The PDK used here is IHP SG13G2 with a modified .lib file: the timing, capacitance and power values were changed, while the .lef, .gds and wire RC files are unchanged. All results below are for the modified .lib, and differ from what the original PDK gives.

--- src/rtl/uart_wishbone_bridge_pkg.sv ---
// Shared constants and state encoding for the UART-to-Wishbone bridge.
package uart_wishbone_bridge_pkg;
  localparam logic [7:0]  CMD_WRITE = 8'h01;
  localparam logic [7:0]  CMD_READ  = 8'h02;
  localparam logic [31:0] ERR_WORD  = 32'hFFFF_FFFF;

  typedef enum logic [2:0] {
    S_IDLE, S_LEN, S_ADDR, S_WDATA, S_WB_WRITE, S_WB_READ, S_RDATA
  } state_t;
endpackage

--- src/rtl/uart_wishbone_bridge_if.sv ---
// Byte-stream and Wishbone classic signals of the bridge; master is the bridge side.
interface uart_wishbone_bridge_if #(parameter int ADDR_WIDTH = 30);
  logic [7:0]            rx_data;
  logic                  rx_valid;
  logic                  rx_ready;
  logic [7:0]            tx_data;
  logic                  tx_valid;
  logic                  tx_ready;
  logic                  wb_cyc;
  logic                  wb_stb;
  logic                  wb_we;
  logic [ADDR_WIDTH-1:0] wb_adr;
  logic [31:0]           wb_dat_w;
  logic [3:0]            wb_sel;
  logic [31:0]           wb_dat_r;
  logic                  wb_ack;
  logic                  wb_err;

  modport master (
    input  rx_data, rx_valid, tx_ready, wb_dat_r, wb_ack, wb_err,
    output rx_ready, tx_data, tx_valid, wb_cyc, wb_stb, wb_we, wb_adr, wb_dat_w, wb_sel
  );
  modport slave (
    output rx_data, rx_valid, tx_ready, wb_dat_r, wb_ack, wb_err,
    input  rx_ready, tx_data, tx_valid, wb_cyc, wb_stb, wb_we, wb_adr, wb_dat_w, wb_sel
  );
endinterface

--- src/rtl/uart_bridge_timeout.sv ---
// Loadable down-counter; expired flags the enabled cycle in which the count sits at zero.
module uart_bridge_timeout #(
  parameter int W = 17
) (
  input  logic         clk,
  input  logic         rst_n,
  input  logic         load,
  input  logic [W-1:0] load_val,
  input  logic         en,
  output logic         expired
);
  logic [W-1:0] cnt;

  always_ff @(posedge clk or negedge rst_n) begin
    if (!rst_n)                  cnt <= '0;
    else if (load)               cnt <= load_val;
    else if (en && cnt != '0)    cnt <= cnt - 1'b1;
  end

  assign expired = en && (cnt == '0);
endmodule

--- src/rtl/uart_wishbone_bridge.sv ---
// Byte-framed command bridge: UART byte stream in, Wishbone classic single-word cycles out.
module uart_wishbone_bridge
  import uart_wishbone_bridge_pkg::*;
#(
  parameter int ADDR_WIDTH = 30,
  parameter int RX_TIMEOUT = 100000,
  parameter int WB_TIMEOUT = 1024
) (
  input  logic                   clk,
  input  logic                   rst_n,
  uart_wishbone_bridge_if.master bus
);
  localparam int TMAX = (RX_TIMEOUT > WB_TIMEOUT) ? RX_TIMEOUT : WB_TIMEOUT;
  localparam int TW   = $clog2(TMAX + 1);

  state_t                state, next;
  logic [1:0]            bcnt;
  logic [7:0]            wcnt;
  logic [ADDR_WIDTH-1:0] addr;
  logic [31:0]           sr;
  logic [31:0]           shift_in;
  logic                  is_wr;
  logic                  rx_fire, tx_fire, in_rx, in_wb, wb_done, last_word;
  logic                  tmo, tmo_load;
  logic [TW-1:0]         tmo_val;

  assign rx_fire   = bus.rx_valid && bus.rx_ready;
  assign tx_fire   = bus.tx_valid && bus.tx_ready;
  assign in_rx     = state inside {S_LEN, S_ADDR, S_WDATA};
  assign in_wb     = state inside {S_WB_WRITE, S_WB_READ};
  assign wb_done   = bus.wb_ack || bus.wb_err || tmo;
  assign last_word = (wcnt == 8'd1);
  assign shift_in  = {sr[23:0], bus.rx_data};

  // One counter serves both timeouts: RX idle and bus wait never overlap in time.
  assign tmo_load = rx_fire || (next != state);
  assign tmo_val  = (next inside {S_WB_WRITE, S_WB_READ}) ? TW'(WB_TIMEOUT - 1)
                                                         : TW'(RX_TIMEOUT - 1);

  uart_bridge_timeout #(.W(TW)) u_tmo (
    .clk(clk), .rst_n(rst_n), .load(tmo_load), .load_val(tmo_val),
    .en(in_rx || in_wb), .expired(tmo)
  );

  always_ff @(posedge clk or negedge rst_n) begin
    if (!rst_n) state <= S_IDLE;
    else        state <= next;
  end

  always_comb begin
    next = state;
    unique case (state)
      S_IDLE:     if (rx_fire && (bus.rx_data == CMD_WRITE || bus.rx_data == CMD_READ)) next = S_LEN;
      S_LEN:      if (rx_fire) next = S_ADDR; else if (tmo) next = S_IDLE;
      S_ADDR: begin
        if (rx_fire) begin
          if (bcnt == 2'd3) next = (wcnt == 8'd0) ? S_IDLE : (is_wr ? S_WDATA : S_WB_READ);
        end else if (tmo) next = S_IDLE;
      end
      S_WDATA: begin
        if (rx_fire) begin
          if (bcnt == 2'd3) next = S_WB_WRITE;
        end else if (tmo) next = S_IDLE;
      end
      S_WB_WRITE: if (wb_done) next = last_word ? S_IDLE : S_WDATA;
      S_WB_READ:  if (wb_done) next = S_RDATA;
      S_RDATA:    if (tx_fire && bcnt == 2'd3) next = last_word ? S_IDLE : S_WB_READ;
      default:    next = S_IDLE;
    endcase
  end

  // The same shift register assembles address/write words and serialises read words.
  always_ff @(posedge clk or negedge rst_n) begin
    if (!rst_n) begin
      bcnt  <= '0;
      wcnt  <= '0;
      addr  <= '0;
      sr    <= '0;
      is_wr <= 1'b0;
    end else begin
      unique case (state)
        S_IDLE: begin
          bcnt <= '0;
          if (rx_fire) is_wr <= (bus.rx_data == CMD_WRITE);
        end
        S_LEN: if (rx_fire) wcnt <= bus.rx_data;
        S_ADDR: if (rx_fire) begin
          sr   <= shift_in;
          bcnt <= bcnt + 2'd1;
          if (bcnt == 2'd3) addr <= shift_in[ADDR_WIDTH-1:0];
        end
        S_WDATA: if (rx_fire) begin
          sr   <= shift_in;
          bcnt <= bcnt + 2'd1;
        end
        S_WB_WRITE: if (wb_done) begin
          addr <= addr + 1'b1;
          wcnt <= wcnt - 8'd1;
        end
        S_WB_READ: if (wb_done) begin
          sr   <= bus.wb_ack ? bus.wb_dat_r : ERR_WORD;
          addr <= addr + 1'b1;
        end
        S_RDATA: if (tx_fire) begin
          sr   <= {sr[23:0], 8'h00};
          bcnt <= bcnt + 2'd1;
          if (bcnt == 2'd3) wcnt <= wcnt - 8'd1;
        end
        default: ;
      endcase
    end
  end

  assign bus.rx_ready = (state == S_IDLE) || in_rx;
  assign bus.tx_valid = (state == S_RDATA);
  assign bus.tx_data  = sr[31:24];
  assign bus.wb_cyc   = in_wb;
  assign bus.wb_stb   = in_wb;
  assign bus.wb_we    = (state == S_WB_WRITE);
  assign bus.wb_adr   = addr;
  assign bus.wb_dat_w = sr;
  assign bus.wb_sel   = 4'hF;
endmodule

--- src/flat_wrapper.sv ---
// flat-port wrapper written by rule: the top's interface ports become plain ports
module uart_wishbone_bridge_flat import uart_wishbone_bridge_pkg::*;
#(
  parameter int ADDR_WIDTH = 30,
  parameter int RX_TIMEOUT = 100000,
  parameter int WB_TIMEOUT = 1024
)
  (clk, rst_n, bus_rx_data, bus_rx_valid, bus_tx_ready, bus_wb_dat_r, bus_wb_ack, bus_wb_err, bus_rx_ready, bus_tx_data, bus_tx_valid, bus_wb_cyc, bus_wb_stb, bus_wb_we, bus_wb_adr, bus_wb_dat_w, bus_wb_sel);
  uart_wishbone_bridge_if #(.ADDR_WIDTH(ADDR_WIDTH)) bus_i ();
  input  logic clk;
  input  logic rst_n;
  input wire logic [$bits(bus_i.rx_data)-1:0] bus_rx_data;
  input wire logic [$bits(bus_i.rx_valid)-1:0] bus_rx_valid;
  input wire logic [$bits(bus_i.tx_ready)-1:0] bus_tx_ready;
  input wire logic [$bits(bus_i.wb_dat_r)-1:0] bus_wb_dat_r;
  input wire logic [$bits(bus_i.wb_ack)-1:0] bus_wb_ack;
  input wire logic [$bits(bus_i.wb_err)-1:0] bus_wb_err;
  output wire logic [$bits(bus_i.rx_ready)-1:0] bus_rx_ready;
  output wire logic [$bits(bus_i.tx_data)-1:0] bus_tx_data;
  output wire logic [$bits(bus_i.tx_valid)-1:0] bus_tx_valid;
  output wire logic [$bits(bus_i.wb_cyc)-1:0] bus_wb_cyc;
  output wire logic [$bits(bus_i.wb_stb)-1:0] bus_wb_stb;
  output wire logic [$bits(bus_i.wb_we)-1:0] bus_wb_we;
  output wire logic [$bits(bus_i.wb_adr)-1:0] bus_wb_adr;
  output wire logic [$bits(bus_i.wb_dat_w)-1:0] bus_wb_dat_w;
  output wire logic [$bits(bus_i.wb_sel)-1:0] bus_wb_sel;
  assign bus_i.rx_data = bus_rx_data;
  assign bus_i.rx_valid = bus_rx_valid;
  assign bus_i.tx_ready = bus_tx_ready;
  assign bus_i.wb_dat_r = bus_wb_dat_r;
  assign bus_i.wb_ack = bus_wb_ack;
  assign bus_i.wb_err = bus_wb_err;
  assign bus_rx_ready = bus_i.rx_ready;
  assign bus_tx_data = bus_i.tx_data;
  assign bus_tx_valid = bus_i.tx_valid;
  assign bus_wb_cyc = bus_i.wb_cyc;
  assign bus_wb_stb = bus_i.wb_stb;
  assign bus_wb_we = bus_i.wb_we;
  assign bus_wb_adr = bus_i.wb_adr;
  assign bus_wb_dat_w = bus_i.wb_dat_w;
  assign bus_wb_sel = bus_i.wb_sel;
  uart_wishbone_bridge #(.ADDR_WIDTH(ADDR_WIDTH), .RX_TIMEOUT(RX_TIMEOUT), .WB_TIMEOUT(WB_TIMEOUT)) u_core (.clk(clk), .rst_n(rst_n), .bus(bus_i));
endmodule
--- config.mk ---
export PLATFORM = ihp-sg13g2
export DESIGN_NAME = uart_wishbone_bridge_flat
export DESIGN_NICKNAME = d
export VERILOG_FILES = /design/src/rtl/uart_wishbone_bridge_pkg.sv /design/src/rtl/uart_wishbone_bridge_if.sv /design/src/rtl/uart_bridge_timeout.sv /design/src/rtl/uart_wishbone_bridge.sv /design/src/flat_wrapper.sv
export SDC_FILE = /design/constraint.sdc
export NUM_CORES = 1
export LEC_CHECK = 0
export BUFFER_PORTS_ARGS = -buffer_cell sg13g2_buf_2
export CAP_MARGIN = 20
export CORE_MARGIN = 22
export CORE_UTILIZATION = 60
export CTS_CLUSTER_DIAMETER = 30
export DETAILED_ROUTE_END_ITERATION = 10
export LIB_FILES = /design/modified/sg13g2_stdcell_typ_1p20V_25C.lib
export PLACE_DENSITY = 0.95
export SYNTH_ARGS = -nofsm -noshare
export SYNTH_HDL_FRONTEND = slang
export SYNTH_HIERARCHICAL = 1
export SYNTH_SLANG_ARGS = --single-unit
--- constraint.sdc ---
create_clock -name clk -period 3.78 [get_ports clk]
set_input_delay 0.378 -clock clk [delete_from_list [all_inputs] [get_ports clk]]
set_output_delay 0.378 -clock clk [all_outputs]
set_load 0.01 [all_outputs]
--- ihp-sg13g2_excerpts/config.mk ---
# Excerpt of ihp-sg13g2/config.mk
# A value set with ?= is a default, which the design's own settings replace.
export DONT_USE_CELLS += \
sg13g2_lgcp_1 \
sg13g2_sighold \
sg13g2_slgcp_1 \
sg13g2_dfrbp_2
export IO_PLACER_V ?= Metal2
export IO_PLACER_H ?= Metal3
export MIN_ROUTING_LAYER    ?= Metal2
export MAX_ROUTING_LAYER    ?= Metal5
--- ihp-sg13g2_excerpts/tech.lef ---
# Excerpt of ihp-sg13g2/lef/sg13g2_tech.lef
LAYER Metal2
  TYPE ROUTING ;
  DIRECTION VERTICAL ;
  PITCH 0.48 ;
  WIDTH 0.20 ;
END Metal2
LAYER Metal3
  TYPE ROUTING ;
  DIRECTION HORIZONTAL ;
  PITCH 0.42 ;
  WIDTH 0.20 ;
END Metal3
LAYER Metal4
  TYPE ROUTING ;
  DIRECTION VERTICAL ;
  PITCH 0.48 ;
  WIDTH 0.20 ;
END Metal4
LAYER Metal5
  TYPE ROUTING ;
  DIRECTION HORIZONTAL ;
  PITCH 0.42 ;
  WIDTH 0.20 ;
END Metal5
# Excerpt of ihp-sg13g2/lef/sg13g2_stdcell.lef
SITE CoreSite
  CLASS CORE ;
  SIZE 0.48 BY 3.78 ;
END CoreSite
--- ihp-sg13g2_excerpts/setRC.tcl ---
# Excerpt of ihp-sg13g2/setRC.tcl
# Resistance in kohm and capacitance in pF, per um of wire. Final timing uses extracted values instead.
set_layer_rc -layer Metal2 -resistance 2.53519E-03 -capacitance 1.69121E-04
set_layer_rc -layer Metal3 -resistance 1.54329E-03 -capacitance 1.82832E-04
set_layer_rc -layer Metal4 -resistance 6.31424E-04 -capacitance 1.66454E-04
set_layer_rc -layer Metal5 -resistance 6.84051E-04 -capacitance 8.57431E-05
set_wire_rc -signal -resistance 2.07259E-03 -capacitance 1.73072E-04
set_wire_rc -clock -resistance 2.48603E-03 -capacitance 1.44812E-04
--- ihp-sg13g2_excerpts/modified/cells.lib ---
/* Modified .lib (not the original IHP SG13G2 values) */
/* Excerpt of the modified library that the flow read. It holds, for a selection of cell families,
   the type with the most total area after synthesis of run 1. It also covers part of the worst
   setup path after synthesis of run 1. Delay tables are given for some arcs of that path, cut to
   the rows and columns near its slews and loads. Where several tables fit an arc's edges, the
   slowest sets its delay; tables that set no delay on this path are left out. Further tables are
   examples, with their first few index points only. Everything else is left out. */
/* /design/modified/sg13g2_stdcell_typ_1p20V_25C.lib (modified) */
library (sg13g2_stdcell_typ_1p20V_25C) {
  delay_model : table_lookup;
  capacitive_load_unit (1,pf);
  leakage_power_unit : "1pW";
  time_unit : "1ns";
  voltage_unit : "1V";
  nom_voltage : 1.2;
  power_lut_template (POWER_7x7ds1) {
    variable_1 : input_transition_time;
    variable_2 : total_output_net_capacitance;
  }
  lu_table_template (TIMING_DELAY_7x7ds1) {
    variable_1 : input_net_transition;
    variable_2 : total_output_net_capacitance;
  }
  power_lut_template (passive_POWER_7x1ds1) {
    variable_1 : input_transition_time;
  }
  cell (sg13g2_a21oi_1) {
    area : 9.072;
    cell_leakage_power : 109.898;
    pin (Y) {
      direction : "output";
      function : "!((A1*A2)+B1)";
    }
    pin (A1) {
      direction : "input";
      capacitance : 0.0030742;
      rise_capacitance : 0.00304564;
      fall_capacitance : 0.00310276;
    }
    pin (A2) {
      direction : "input";
      capacitance : 0.00311048;
      rise_capacitance : 0.00315774;
      fall_capacitance : 0.00306322;
    }
    pin (B1) {
      direction : "input";
      capacitance : 0.00293586;
      rise_capacitance : 0.00300778;
      fall_capacitance : 0.00286395;
    }
  }
  cell (sg13g2_a22oi_1) {
    area : 10.8486;
    pin (Y) {
      direction : "output";
      function : "!((A1*A2)+(B1*B2))";
      timing () {
        related_pin : "A2";
        timing_sense : negative_unate;
        timing_type : combinational;
        when : "(A1 * B1)";
        cell_rise (TIMING_DELAY_7x7ds1) {
          index_1 ("0.0186, 0.0966");
          index_2 ("0.001, 0.0234");
          values ( \
            "0.0767392, 0.240212", \
            "0.114296, 0.282439" \
          );
        }
      }
    }
    pin (A1) {
      direction : "input";
      capacitance : 0.00316568;
      rise_capacitance : 0.00314218;
      fall_capacitance : 0.00318918;
    }
    pin (A2) {
      direction : "input";
      capacitance : 0.0031576;
      rise_capacitance : 0.00321;
      fall_capacitance : 0.00310522;
    }
    pin (B1) {
      direction : "input";
      capacitance : 0.00309863;
      rise_capacitance : 0.00323855;
      fall_capacitance : 0.00295871;
    }
    pin (B2) {
      direction : "input";
      capacitance : 0.0030757;
      rise_capacitance : 0.00314037;
      fall_capacitance : 0.00301104;
    }
  }
  cell (sg13g2_and3_1) {
    area : 12.7008;
    cell_leakage_power : 173.061;
    pin (X) {
      direction : "output";
      function : "(A*B*C)";
      timing () {
        related_pin : "A";
        timing_sense : positive_unate;
        timing_type : combinational;
        cell_rise (TIMING_DELAY_7x7ds1) {
          index_1 ("0.0186, 0.0966, 0.174");
          index_2 ("0.001, 0.0234");
          values ( \
            "0.0683243, 0.125786", \
            "0.092492, 0.150342", \
            "0.110085, 0.169102" \
          );
        }
      }
    }
    pin (A) {
      direction : "input";
      capacitance : 0.00306822;
      rise_capacitance : 0.00305961;
      fall_capacitance : 0.00307682;
    }
    pin (B) {
      direction : "input";
      capacitance : 0.00304244;
      rise_capacitance : 0.0030934;
      fall_capacitance : 0.00299147;
    }
    pin (C) {
      direction : "input";
      capacitance : 0.0030522;
      rise_capacitance : 0.0031177;
      fall_capacitance : 0.0029867;
    }
  }
  cell (sg13g2_buf_8) {
    area : 23.5872;
    cell_leakage_power : 872.789;
    pin (X) {
      direction : "output";
      function : "A";
      timing () {
        related_pin : "A";
        timing_sense : positive_unate;
        timing_type : combinational;
        cell_fall (TIMING_DELAY_7x7ds1) {
          index_1 ("0.0186, 0.0966, 0.174");
          index_2 ("0.001, 0.1872");
          values ( \
            "0.0895179, 0.182589", \
            "0.142281, 0.23707", \
            "0.177411, 0.275273" \
          );
        }
      }
    }
    pin (A) {
      direction : "input";
      capacitance : 0.0112212;
      rise_capacitance : 0.0114086;
      fall_capacitance : 0.0110338;
    }
  }
  cell (sg13g2_dfrbpq_1) {
    area : 48.9888;
    cell_leakage_power : 347.151;
    pin (Q) {
      direction : "output";
      function : "IQ";
      timing () {
        related_pin : "CLK";
        timing_sense : non_unate;
        timing_type : rising_edge;
        cell_fall (TIMING_DELAY_7x7ds1) {
          index_1 ("0.0186, 0.0966");
          index_2 ("0.001, 0.0234, 0.039");
          values ( \
            "0.112628, 0.152656, 0.177924", \
            "0.140083, 0.180203, 0.20557" \
          );
        }
      }
    }
    pin (CLK) {
      direction : "input";
      capacitance : 0.00282507;
      rise_capacitance : 0.00302874;
      fall_capacitance : 0.00258746;
      internal_power () {
        rise_power (passive_POWER_7x1ds1) {
          index_1 ("0.0186, 0.0966");
          values ( \
            "0.020547, 0.0198285" \
          );
        }
      }
    }
    pin (D) {
      direction : "input";
      capacitance : 0.00144801;
      rise_capacitance : 0.00143772;
      fall_capacitance : 0.00145831;
    }
    pin (RESET_B) {
      direction : "input";
      capacitance : 0.00518839;
      rise_capacitance : 0.00519852;
      fall_capacitance : 0.00517995;
    }
    ff (IQ,IQN) {
      clear : "RESET_B'";
      clocked_on : "CLK";
      next_state : "D";
    }
  }
  cell (sg13g2_inv_1) {
    area : 5.4432;
    cell_leakage_power : 46.6224;
    pin (Y) {
      direction : "output";
      function : "!(A)";
    }
    pin (A) {
      direction : "input";
      capacitance : 0.0040431;
      rise_capacitance : 0.00411607;
      fall_capacitance : 0.00397015;
    }
  }
  cell (sg13g2_inv_2) {
    area : 7.2576;
    pin (Y) {
      direction : "output";
      function : "!(A)";
      timing () {
        related_pin : "A";
        timing_sense : negative_unate;
        timing_type : combinational;
        cell_rise (TIMING_DELAY_7x7ds1) {
          index_1 ("0.0186, 0.0966");
          index_2 ("0.001, 0.0468");
          values ( \
            "0.0184183, 0.0868312", \
            "0.0346734, 0.130517" \
          );
        }
      }
    }
    pin (A) {
      direction : "input";
      capacitance : 0.00800158;
      rise_capacitance : 0.00814472;
      fall_capacitance : 0.00785842;
    }
  }
  cell (sg13g2_mux2_1) {
    area : 18.144;
    cell_leakage_power : 162.584;
    pin (X) {
      direction : "output";
      function : "(!S*A0)+(S*A1)";
      timing () {
        related_pin : "S";
        timing_sense : positive_unate;
        timing_type : combinational;
        when : "(!A0 * A1)";
        cell_rise (TIMING_DELAY_7x7ds1) {
          index_1 ("0.0966, 0.174, 0.3294");
          index_2 ("0.001, 0.0234");
          values ( \
            "0.134963, 0.218108", \
            "0.162691, 0.247152", \
            "0.203864, 0.29121" \
          );
        }
      }
    }
    pin (A0) {
      direction : "input";
      capacitance : 0.00333666;
      rise_capacitance : 0.00338761;
      fall_capacitance : 0.0032857;
    }
    pin (A1) {
      direction : "input";
      capacitance : 0.00346153;
      rise_capacitance : 0.00351228;
      fall_capacitance : 0.00341078;
    }
    pin (S) {
      direction : "input";
      capacitance : 0.00606037;
      rise_capacitance : 0.00611591;
      fall_capacitance : 0.00600484;
    }
  }
  cell (sg13g2_nand2_1) {
    area : 7.2576;
    cell_leakage_power : 86.9328;
    pin (Y) {
      direction : "output";
      function : "!(A*B)";
      internal_power () {
        related_pin : "B";
        rise_power (POWER_7x7ds1) {
          index_1 ("0.0186, 0.0966, 0.174");
          index_2 ("0.001, 0.0234, 0.039");
          values ( \
            "0.00335676, 0.00361065, 0.00356818", \
            "0.00309425, 0.0033764, 0.00338534", \
            "0.00329445, 0.00327028, 0.00333414" \
          );
        }
      }
    }
    pin (A) {
      direction : "input";
      capacitance : 0.00282821;
      rise_capacitance : 0.00286909;
      fall_capacitance : 0.00278734;
    }
    pin (B) {
      direction : "input";
      capacitance : 0.00291856;
      rise_capacitance : 0.00303411;
      fall_capacitance : 0.002803;
    }
  }
  cell (sg13g2_nand4_1) {
    area : 10.8864;
    pin (Y) {
      direction : "output";
      function : "!(A*B*C*D)";
      timing () {
        related_pin : "A";
        timing_sense : negative_unate;
        timing_type : combinational;
        cell_fall (TIMING_DELAY_7x7ds1) {
          index_1 ("0.0966, 0.174");
          index_2 ("0.001, 0.0234, 0.039");
          values ( \
            "0.0741226, 0.239856, 0.349294", \
            "0.0905157, 0.269443, 0.37957" \
          );
        }
      }
    }
    pin (A) {
      direction : "input";
      capacitance : 0.00281361;
      rise_capacitance : 0.00284442;
      fall_capacitance : 0.00278279;
    }
    pin (B) {
      direction : "input";
      capacitance : 0.00295013;
      rise_capacitance : 0.00304484;
      fall_capacitance : 0.00285542;
    }
    pin (C) {
      direction : "input";
      capacitance : 0.00296849;
      rise_capacitance : 0.00307565;
      fall_capacitance : 0.00286133;
    }
    pin (D) {
      direction : "input";
      capacitance : 0.00293935;
      rise_capacitance : 0.00305884;
      fall_capacitance : 0.00281987;
    }
  }
  cell (sg13g2_nor2_1) {
    area : 7.2576;
    cell_leakage_power : 88.7281;
    pin (Y) {
      direction : "output";
      function : "!(A+B)";
    }
    pin (A) {
      direction : "input";
      capacitance : 0.00297987;
      rise_capacitance : 0.00295194;
      fall_capacitance : 0.0030078;
    }
    pin (B) {
      direction : "input";
      capacitance : 0.00286068;
      rise_capacitance : 0.00293291;
      fall_capacitance : 0.00278843;
    }
  }
  cell (sg13g2_nor2b_1) {
    area : 9.072;
    pin (Y) {
      direction : "output";
      function : "!(A+!B_N)";
      timing () {
        related_pin : "B_N";
        timing_sense : positive_unate;
        timing_type : combinational;
        cell_rise (TIMING_DELAY_7x7ds1) {
          index_1 ("0.0966, 0.174");
          index_2 ("0.001, 0.0234");
          values ( \
            "0.104375, 0.234615", \
            "0.125719, 0.256139" \
          );
        }
      }
    }
    pin (A) {
      direction : "input";
      capacitance : 0.00286501;
      rise_capacitance : 0.00293743;
      fall_capacitance : 0.00279259;
    }
    pin (B_N) {
      direction : "input";
      capacitance : 0.00222061;
      rise_capacitance : 0.00225021;
      fall_capacitance : 0.00219103;
    }
  }
  cell (sg13g2_o21ai_1) {
    area : 9.072;
    cell_leakage_power : 170.964;
    pin (Y) {
      direction : "output";
      function : "!((A1+A2)*B1)";
      timing () {
        related_pin : "B1";
        timing_sense : negative_unate;
        timing_type : combinational;
        when : "(!A1 * A2)";
        cell_rise (TIMING_DELAY_7x7ds1) {
          index_1 ("0.0186, 0.0966, 0.174");
          index_2 ("0.001, 0.0234");
          values ( \
            "0.0338126, 0.133983", \
            "0.0644897, 0.18996", \
            "0.0806409, 0.236651" \
          );
        }
      }
      internal_power () {
        related_pin : "B1";
        rise_power (POWER_7x7ds1) {
          index_1 ("0.0186, 0.0966");
          index_2 ("0.001, 0.0234");
          values ( \
            "0.00179519, 0.00233957", \
            "0.00163261, 0.00208938" \
          );
        }
      }
    }
    pin (A1) {
      direction : "input";
      capacitance : 0.00364127;
      rise_capacitance : 0.00374131;
      fall_capacitance : 0.00354123;
    }
    pin (A2) {
      direction : "input";
      capacitance : 0.00360785;
      rise_capacitance : 0.00380974;
      fall_capacitance : 0.00340595;
    }
    pin (B1) {
      direction : "input";
      capacitance : 0.0034664;
      rise_capacitance : 0.00356359;
      fall_capacitance : 0.00336921;
    }
  }
  cell (sg13g2_or2_1) {
    area : 9.072;
    cell_leakage_power : 113.746;
    pin (X) {
      direction : "output";
      function : "(A+B)";
    }
    pin (A) {
      direction : "input";
      capacitance : 0.00360437;
      rise_capacitance : 0.00359058;
      fall_capacitance : 0.00361816;
    }
    pin (B) {
      direction : "input";
      capacitance : 0.0033538;
      rise_capacitance : 0.00342948;
      fall_capacitance : 0.00327809;
    }
  }
  cell (sg13g2_or4_1) {
    area : 14.5152;
    pin (X) {
      direction : "output";
      function : "(A+B+C+D)";
      timing () {
        related_pin : "B";
        timing_sense : positive_unate;
        timing_type : combinational;
        cell_fall (TIMING_DELAY_7x7ds1) {
          index_1 ("0.0186, 0.0966");
          index_2 ("0.0234, 0.039");
          values ( \
            "0.276306, 0.31878", \
            "0.303789, 0.34645" \
          );
        }
      }
    }
    pin (A) {
      direction : "input";
      capacitance : 0.00377826;
      rise_capacitance : 0.00379749;
      fall_capacitance : 0.00375903;
    }
    pin (B) {
      direction : "input";
      capacitance : 0.00364584;
      rise_capacitance : 0.00369709;
      fall_capacitance : 0.00359461;
    }
    pin (C) {
      direction : "input";
      capacitance : 0.00359801;
      rise_capacitance : 0.00367244;
      fall_capacitance : 0.00352359;
    }
    pin (D) {
      direction : "input";
      capacitance : 0.00347814;
      rise_capacitance : 0.00363039;
      fall_capacitance : 0.00332589;
    }
  }
  cell (sg13g2_tiehi) {
    area : 7.2576;
    cell_leakage_power : 66.1954;
    pin (L_HI) {
      direction : "output";
      function : "1";
    }
  }
  cell (sg13g2_xnor2_1) {
    area : 14.5152;
    cell_leakage_power : 151.918;
    pin (Y) {
      direction : "output";
      function : "!(A^B)";
      timing () {
        related_pin : "B";
        timing_sense : positive_unate;
        timing_type : combinational;
        when : "A";
        cell_fall (TIMING_DELAY_7x7ds1) {
          index_1 ("0.0966, 0.174, 0.3294");
          index_2 ("0.001, 0.0234, 0.039");
          values ( \
            "0.111235, 0.211454, 0.279765", \
            "0.13348, 0.234938, 0.303225", \
            "0.165374, 0.269655, 0.337768" \
          );
        }
      }
    }
    pin (A) {
      direction : "input";
      capacitance : 0.00584666;
      rise_capacitance : 0.00588118;
      fall_capacitance : 0.00581214;
    }
    pin (B) {
      direction : "input";
      capacitance : 0.00529184;
      rise_capacitance : 0.00531399;
      fall_capacitance : 0.00526969;
    }
  }
}
Results with the modified .lib:
### Cells and area after synthesis of run 1, for the excerpt's cell types

Cells by type:

| library cell | count | total area (um^2) |
|---|---|---|
| dfrbpq_1 | 93 | 4556.0 |
| o21ai_1 | 124 | 1124.9 |
| nand2_1 | 71 | 515.3 |
| a21oi_1 | 56 | 508.0 |
| a22oi_1 | 39 | 423.1 |
| nor2_1 | 43 | 312.1 |
| buf_8 | 10 | 235.9 |
| inv_1 | 40 | 217.7 |
| nand4_1 | 17 | 185.1 |
| and3_1 | 8 | 101.6 |
| nor2b_1 | 10 | 90.7 |
| mux2_1 | 4 | 72.6 |
| xnor2_1 | 5 | 72.6 |
| or2_1 | 7 | 63.5 |
| or4_1 | 3 | 43.5 |
| inv_2 | 1 | 7.3 |
| tiehi | 1 | 7.3 |
| other types (22) | 185 | 2017.6 |
| total | 717 | 10554.7 |

### Cell delays on the worst setup path before layout of run 1

Ideal clock, no wire load.

| launch | value |
|---|---|
| path kind | reg-to-reg |
| launch clock arrival | 0.0000 ns |

Arc by arc:

| library cell | pins | edge in and out | slew at the input (ns) | load (pF) | cell delay (ns) | arrival at the output (ns) |
|---|---|---|---|---|---|---|
| dfrbpq_1 | CLK->Q | rise->fall | 0.0000 | 0.0110 | 0.1240 | 0.1240 |
| buf_8 | A->X | fall->fall | 0.0316 | 0.0270 | 0.1114 | 0.2354 |
| inv_2 | A->Y | fall->rise | 0.0371 | 0.0173 | 0.0490 | 0.2844 |
| buf_1 | A->X | rise->rise | 0.0466 | 0.0342 | 0.2237 | 0.5080 |
| mux2_1 | S->X | rise->rise | 0.2089 | 0.0148 | 0.2243 | 0.7323 |
| nand3_1 | A->Y | rise->fall | 0.0911 | 0.0126 | 0.1279 | 0.8602 |
| nor2_1 | A->Y | fall->rise | 0.1234 | 0.0175 | 0.1739 | 1.0341 |
| nor2b_1 | B_N->Y | rise->rise | 0.1641 | 0.0029 | 0.1338 | 1.1680 |
| nor4_1 | D->Y | rise->fall | 0.0441 | 0.0031 | 0.0389 | 1.2069 |
| a22oi_1 | A2->Y | fall->rise | 0.0452 | 0.0059 | 0.1255 | 1.3324 |
| nand4_1 | A->Y | rise->fall | 0.1282 | 0.0095 | 0.1458 | 1.4782 |
| xnor2_1 | B->Y | fall->fall | 0.1350 | 0.0036 | 0.1339 | 1.6121 |
| or4_1 | B->X | fall->fall | 0.0556 | 0.0281 | 0.3021 | 1.9142 |
| buf_1 | A->X | fall->fall | 0.1238 | 0.0299 | 0.2332 | 2.1474 |
| nor2b_1 | A->Y | fall->rise | 0.1421 | 0.0031 | 0.0798 | 2.2272 |
| a22oi_1 | B2->Y | rise->fall | 0.0666 | 0.0034 | 0.0764 | 2.3036 |
| o21ai_1 | B1->Y | fall->rise | 0.0939 | 0.0014 | 0.0659 | 2.3695 |

| at the end point | value |
|---|---|
| arrival | 2.3695 ns |
| data required time | 3.6826 ns |
| slack | 1.3131 ns |

Results with the modified .lib:
==> results of run 1 <==
## layout make-up
cell class	count	area [um2]
tie	15	109
timing repair buffer	189	1590
sequential	93	4560
fill	810	5110
multi-input combinational	518	5030
inverter	41	225
clock buffer	20	414
## layer usage
metal	vias to the layer above	part of all wire	global-route usage
Metal1	2898	-	-
Metal2	2919	0.49	0.281
Metal3	412	0.43	0.159
Metal4	8	0.080	0.00540
Metal5	-	0.0011	0
## cell families after synthesis
logic type | count (synthesis)
buffers and inverters | 104
xor gates and xnor gates | 5
other | 2
and+or+nand+nor | 276
AOI/OAI and AO/OA | 233
muxes | 4
DFF | 93
## worst max-delay path, delay by kind of cell (launching register included)
family                 cells  cell delay, ps
buffers and inverters      2             480
AO/OA/AOI/OAI              2             310
flip-flops                 1             220
XOR/XNOR                   1             160
AND/OR/NAND/NOR            9            1600
multiplexers               1             240
## through the flow
| stage | total power [mW] | setup WS [ps] | instances | hold WS [ps] | cell area [um2] |
|---|---|---|---|---|---|
| 6_report | 3.50 | 680 | 876 | 98.0 | 11900 |
| 5_1_grt | 3.56 | 422 | 876 | 71.8 | 11900 |
| 4_1_cts | 3.50 | 751 | 876 | 84.7 | 11900 |
| 3_5_place_dp | 2.70 | 786 | 856 | 238 | 11500 |
| 3_3_place_gp | 2.69 | 1040 | 856 | 233 | 11500 |
| 2_1_floorplan | 2.63 | 1310 | 730 | 228 | 10700 |
## power by group
part	internal (mW)	switching (mW)	total [mW]
clock network	0.567	0.270	0.838
registers	2.49	0.0260	2.52
logic	0.0758	0.0693	0.145
total	3.14	0.366	3.50
## cell usage in the layout (no fill, tap or decap), types with 3 or more instances in the layout
| cell type | synthesis | layout |
|---|---|---|
| nand3b_1 | 26 | 26 |
| and3_1 | 8 | 8 |
| a22oi_1 | 39 | 39 |
| dfrbpq_1 | 93 | 93 |
| or2_1 | 7 | 7 |
| nor2_1 | 43 | 43 |
| nor3_1 | 16 | 16 |
| buf_8 | 10 | 16 |
| and4_1 | 5 | 5 |
| a21o_1 | 8 | 8 |
| or4_1 | 3 | 3 |
| mux2_1 | 4 | 4 |
| tiehi | 1 | 11 |
| inv_1 | 40 | 40 |
| o21ai_1 | 124 | 124 |
| nand2_1 | 71 | 71 |
| and2_1 | 6 | 6 |
| nor3_2 | 3 | 3 |
| nor4_1 | 4 | 4 |
| tielo | 1 | 4 |
| nand4_1 | 17 | 17 |
| a221oi_1 | 5 | 5 |
| nand2b_1 | 15 | 15 |
| xnor2_1 | 5 | 5 |
| nor2b_1 | 10 | 10 |
| nand3_1 | 26 | 26 |
| nor2_2 | 3 | 3 |
| a21oi_1 | 56 | 56 |
| nor4_2 | 5 | 5 |
| buf_1 | 29 | 72 |
| buf_2 | 17 | 120 |
## synth_stat cells (all sizes together)
master	number	area, um2
o21ai	124	1120
dfrbpq	93	4560
nand2	71	515
buf	63	733
a21oi	57	523
nor2	46	345
inv	41	225
a22oi	39	423
nand3	26	236
nand3b	26	330
nor3	19	194
nand2b	17	165
nand4	17	185
nor2b	12	116
nor4	9	152
a21o	8	102
and3	8	102
or2	7	63.5
and2	6	54.4
a221oi	5	72.6
and4	5	72.6
or4	5	76.2
xnor2	5	72.6
mux2	4	72.6
or3	2	29.0
tiehi	1	7.26
tielo	1	7.26
## worst max path at each step
stage                               start                   end
after floorplan           u_core/state[1]   u_core/u_tmo/cnt[1]
after global placement    u_core/state[0]  u_core/u_tmo/cnt[16]
after detailed placement  u_core/state[0]  u_core/u_tmo/cnt[13]
after CTS                 u_core/state[0]  u_core/u_tmo/cnt[15]
after global routing      u_core/state[0]  u_core/u_tmo/cnt[11]
final                     u_core/state[0]  u_core/u_tmo/cnt[13]
## state kept, by name, indices dropped and copies added, names as in the netlist
name                 count
u_core/bcnt              2
u_core/u_tmo/cnt        17
u_core/bus.wb_dat_w     32
u_core/state             3
u_core/is_wr             1
u_core/wcnt              8
u_core/bus.wb_adr       30
==> flow_summary.yaml, run 1 <==
run_status:
  status: "finished with violations"
  violations: "fanout limit"
sta:
  grt_setup_unrepaired: "no"
  relSlewSlack: 0.806
  fmax_mhz: 323
  slew_viol_final: 0
  fin_crit_sh: 0.820
  tns_ps: 0
  hold_viol_final: 0
  worstMarginPinSlew_ps: 486
  setup-violations-final: 0
  skew_ps: 19.5
  drv_fanout: 1
  min_period_ps: 3100
floorplanning:
  ioPinCount: 125
  die_area_um2: 31200
  fp.dieH_um: 177
  num_rows: 34
  core-area_um2: 17000
  die_w_um: 177
  nWellTaps: 0
  start_util: 0.620
setup_path:
  timing.rr.end: "u_core/u_tmo/cnt[13]"
  worstPathArrival_ps: 3570
  reg2regPathDepth: 15
  cp-start-kind: "flop"
  required_ps: 4250
  slowest_delay_ps: 300
  r2r_start: "u_core/state[0]"
  critPathCaptureType: "flop"
  r2r_slack_ps: 680
  critical_path.slowest_cell: "or4_1"
  criticalPathCategory: "reg2reg"
  critical_path.cell_chain: "or2_1 -> mux2_1 -> nand3_1 -> nor2_1 -> nor2b_1 -> nor4_1 -> a22oi_1 -> nand4_1 -> xnor2_1 -> or4_1 -> buf_1 -> buf_1 -> nor2_1 -> nand2_1 -> o21ai_1"
  path_max_fanout: 8
detailed_routing:
  wl_metal2_mm: 12.3
  metal4_length_mm: 2.01
  drt_iter0_markers: 536
  vias: 6237
  drc_errors: 0
  wl_per_cell_um: 28.8
  via_per_inst: 7.12
  ant_nets: 0
  drtPass1Iterations: 5
  routed_wl_mm: 25.2
  wl_metal3_mm: 10.8
synthesis:
  synth.area.mux_share: 0.00688
  yosys_warnings: 5
  synth_cells: 717
  synth_compound_area_frac: 0.213
  syn_avg_cell_area_um2: 14.7
  ys_ff_latch: 93
  synth_cell_type_count: 39
  synth_comb_area_leader: "simple AND/OR/NAND/NOR gates"
  yosys.area_share.simple: 0.250
  synth_xor_area_frac: 0.00688
  syn_area_um2: 10600
  yosysSeqAreaShare: 0.432
final_layout:
  drive_gt1_frac: 0.180
  final_util: 0.700
  area_delta_synth_final_pct: 12.9
  layout.nets: 921
  antenna_cells: 0
clock_tree:
  ctsResizeCount: 0
  cts_setup_buffers: 0
  clock_sink_count: 93
  cts_tree: "built"
  numCtsBuffers: 17
  clk_latency_ps: 580
  max-clock-path-buffers: 2
  htreeDepth: 4
  clkSlewWorstSetupHoldPaths_ps: 60
  cts_root_buffer: "buf_4"
  hold_buffers: 0
global_routing:
  antenna_found_initial: 0
  grt_pass1_vias: 5796
  grt-ovfl-total: 0
  grt_max_degree: 17
  grt_pass1_wl_mm: 38.8
  grt.total_usage: 0.108
placement:
  dp_hpwl_mm: 19.9
  place.gp.congestion: 0.548
  port_buffers: 120
power:
  power.leakage_nw: 426
  irDropWorstVdd_uv: 3560
  power_density_nw_per_um2: 294
flow_run:
  drv_cap: 0
hold_path:
  min_path_type: "in2async"
Power figures use the tool's default switching activity.
==> inputs of run 2 (changes only) <==
--- a/config.mk
+++ b/config.mk
@@ -8,11 +8,11 @@
 export BUFFER_PORTS_ARGS = -buffer_cell sg13g2_buf_2
 export CAP_MARGIN = 20
 export CORE_MARGIN = 22
-export CORE_UTILIZATION = 60
+export CORE_UTILIZATION = 51
 export CTS_CLUSTER_DIAMETER = 30
 export DETAILED_ROUTE_END_ITERATION = 10
 export LIB_FILES = /design/modified/sg13g2_stdcell_typ_1p20V_25C.lib
-export PLACE_DENSITY = 0.95
+export PLACE_DENSITY = 0.87
 export SYNTH_ARGS = -nofsm -noshare
 export SYNTH_HDL_FRONTEND = slang
 export SYNTH_HIERARCHICAL = 1
==> constraint.sdc (replaced) <==
create_clock -name clk -period 2.85 [get_ports clk]
set_input_delay 0.285 -clock clk [delete_from_list [all_inputs] [get_ports clk]]
set_output_delay 0.285 -clock clk [all_outputs]
set_load 0.01 [all_outputs]
Results with the modified .lib:
==> run 2 against run 1 <==
Against the previous run:
- the flow still finishes with violations (fanout limit)
- register-to-register slack worse by 510 ps
- hold slack improved by 2.8 ps
- core utilization decreased by 8.3 points
- largest power group unchanged
- worst setup slack worse by 510 ps
- fmax is 16% higher
- die area rose by 13%
==> flow_summary.yaml, run 2 (synthesis gave the netlist of run 1 again) <==
sta:
  slew_viol_final: 0
  grt_setup_unrepaired: "no"
  skew_ps: 13.2
  fmax_mhz: 374
  relSlewSlack: 0.830
  drv_fanout: 1
  hold_viol_final: 0
  worstMarginPinSlew_ps: 427
  fin_crit_sh: 0.939
  setup-violations-final: 0
  whs_ps: 101
  tns_ps: 0
  min_period_ps: 2680
placement:
  port_buffers: 120
  place.gp.congestion: 0.561
  dp_hpwl_mm: 19.2
  dpl.cell_count: 866
final_layout:
  layout.nets: 932
  multi_input_area_um2: 5030
  largest_reg_flops: 32
  seq_area_um2: 4560
  antenna_cells: 0
  fill_cells: 1049
  stdcell_count: 887
  mostFrequentLayoutCells: "124 x buf_2, 124 x o21ai_1, 93 x dfrbpq_1, 77 x buf_1, 71 x nand2_1"
  area_delta_synth_final_pct: 17.4
  drive_gt1_frac: 0.185
detailed_routing:
  via_per_inst: 6.63
  routed_wl_mm: 24.3
  metal4_length_mm: 1.25
  wl_per_cell_um: 27.4
  drc_errors: 0
  wl_metal3_mm: 10.7
  vias: 5878
  ant_nets: 0
  drt_iter0_markers: 451
  drtPass1Iterations: 5
  wl_metal2_mm: 12.3
floorplanning:
  ioPinCount: 125
  num_rows: 37
  start_util: 0.526
  core-area_um2: 20100
  fp.dieH_um: 188
  die_w_um: 188
  nWellTaps: 0
  die_area_um2: 35300
setup_path:
  slowest_delay_ps: 260
  crit_family: "simple AND/OR/NAND/NOR gates"
  critical_path.slowest_cell: "or4_1"
  worstPathArrival_ps: 3070
  critPathCaptureType: "flop"
  path_max_fanout: 8
  cp-start-kind: "flop"
  critical_path.cell_chain: "inv_2 -> mux2_1 -> nand3_1 -> nor2_2 -> nor2b_1 -> nor4_1 -> a22oi_1 -> nand4_1 -> xnor2_1 -> or4_1 -> buf_2 -> buf_1 -> nor2b_1 -> a22oi_1 -> o21ai_1"
  criticalPathCategory: "reg2reg"
  crit_buf_inv: 3
  required_ps: 3240
clock_tree:
  max-clock-path-buffers: 2
  htreeDepth: 4
  clk_latency_ps: 510
  clkSlewWorstSetupHoldPaths_ps: 50
  cts_tree: "built"
  cts_setup_buffers: 0
  numCtsBuffers: 17
  clock_sink_count: 93
  cts_root_buffer: "buf_8"
global_routing:
  grt_pass1_vias: 5647
  grt-ovfl-total: 0
  top_usage_layer: "Metal2"
  antenna_found_initial: 0
  grtUsagemetal3: 0.140
  grt_pass1_wl_mm: 37.5
  grt_max_degree: 17
  gr-usage-metal4: 0.00339
  grt.total_usage: 0.0907
  grt_util_metal2: 0.230
power:
  power_density_nw_per_um2: 439
  power.leakage_nw: 615
  irDropWorstVdd_uv: 16200
hold_path:
  min_path_type: "in2reg"
run_status:
  status: "finished with violations"
  violations: "fanout limit"
flow_run:
  drv_cap: 0
run 2: cell types whose count changed in the layout (fill, tap and decap cells not counted), moves of 4 or more:
cell | previous run | this run
buf_1 | 72 | 77
buf_16 | 0 | 16
buf_2 | 120 | 124
buf_8 | 16 | 2
run 2: metrics by stage:
step	cell area (um2)	setup slack, ps	power [mW]	utilization
6_report	12400	174	5.45	0.617
5_1_grt	12400	37.2	5.52	0.617
4_1_cts	12400	132	5.45	0.617
3_5_place_dp	11600	175	3.59	0.578
3_3_place_gp	11600	313	3.58	0.578
2_1_floorplan	10700	383	3.49	-
run 2: area by class of cell:
| type | count | area share |
|---|---|---|
| Clock buffer | 20 | 0.0622 |
| Inverter | 41 | 0.0182 |
| Multi-Input combinational cell | 518 | 0.406 |
| Sequential cell | 93 | 0.368 |
| Tie cell | 15 | 0.00878 |
| Timing Repair Buffer | 200 | 0.137 |
run 2: power breakdown:
part / switching (mW) / total, mW / internal [mW]
logic: 0.0874 / 0.192 / 0.104
registers: 0.0346 / 3.35 / 3.32
clock network: 0.437 / 1.90 / 1.47
total: 0.559 / 5.45 / 4.89
run 2: worst reg2reg max path: stages (launching register included):
cell      delay (ps)
dfrbpq_1         200
inv_2            120
mux2_1           250
nand3_1          200
nor2_2           180
nor2b_1          140
nor4_1            60
a22oi_1          180
nand4_1          200
xnor2_1          160
or4_1            260
buf_2            190
buf_1            190
nor2b_1           90
a22oi_1           90
o21ai_1           80
run 2: repair_timing:
item                                    4_1_cts  5_1_grt
endpoints found under the setup margin        0       12
hold buffers                                  1        0
gates resized for setup                       0        3
endpoints found under the hold margin         3        0
run 2: worst paths after layout:
| path | from | to | slack (ps) | cells after the start |
|---|---|---|---|---|
| worst max-delay path | u_core/state[1] | u_core/u_tmo/cnt[2] | 170 | 15 |
| worst min-delay path | bus_wb_dat_r[31] | u_core/bus.wb_dat_w[31] | 100 | 4 |
| worst max register to register | u_core/state[1] | u_core/u_tmo/cnt[2] | 170 | 15 |
| worst min register to register | u_core/bus.wb_dat_w[31] | u_core/bus.wb_dat_w[31] | 240 | 2 |
| max in group asynchronous | rst_n | u_core/bus.wb_dat_w[4] | 1380 | 5 |
| min in group asynchronous | rst_n | u_core/bus.wb_dat_w[25] | 550 | 2 |
run 2: layer usage:
metal / vias to the layer above / share of wire
Metal5: - / 0.0016
Metal4: 8 / 0.051
Metal3: 238 / 0.44
Metal2: 2709 / 0.51
Metal1: 2923 / -
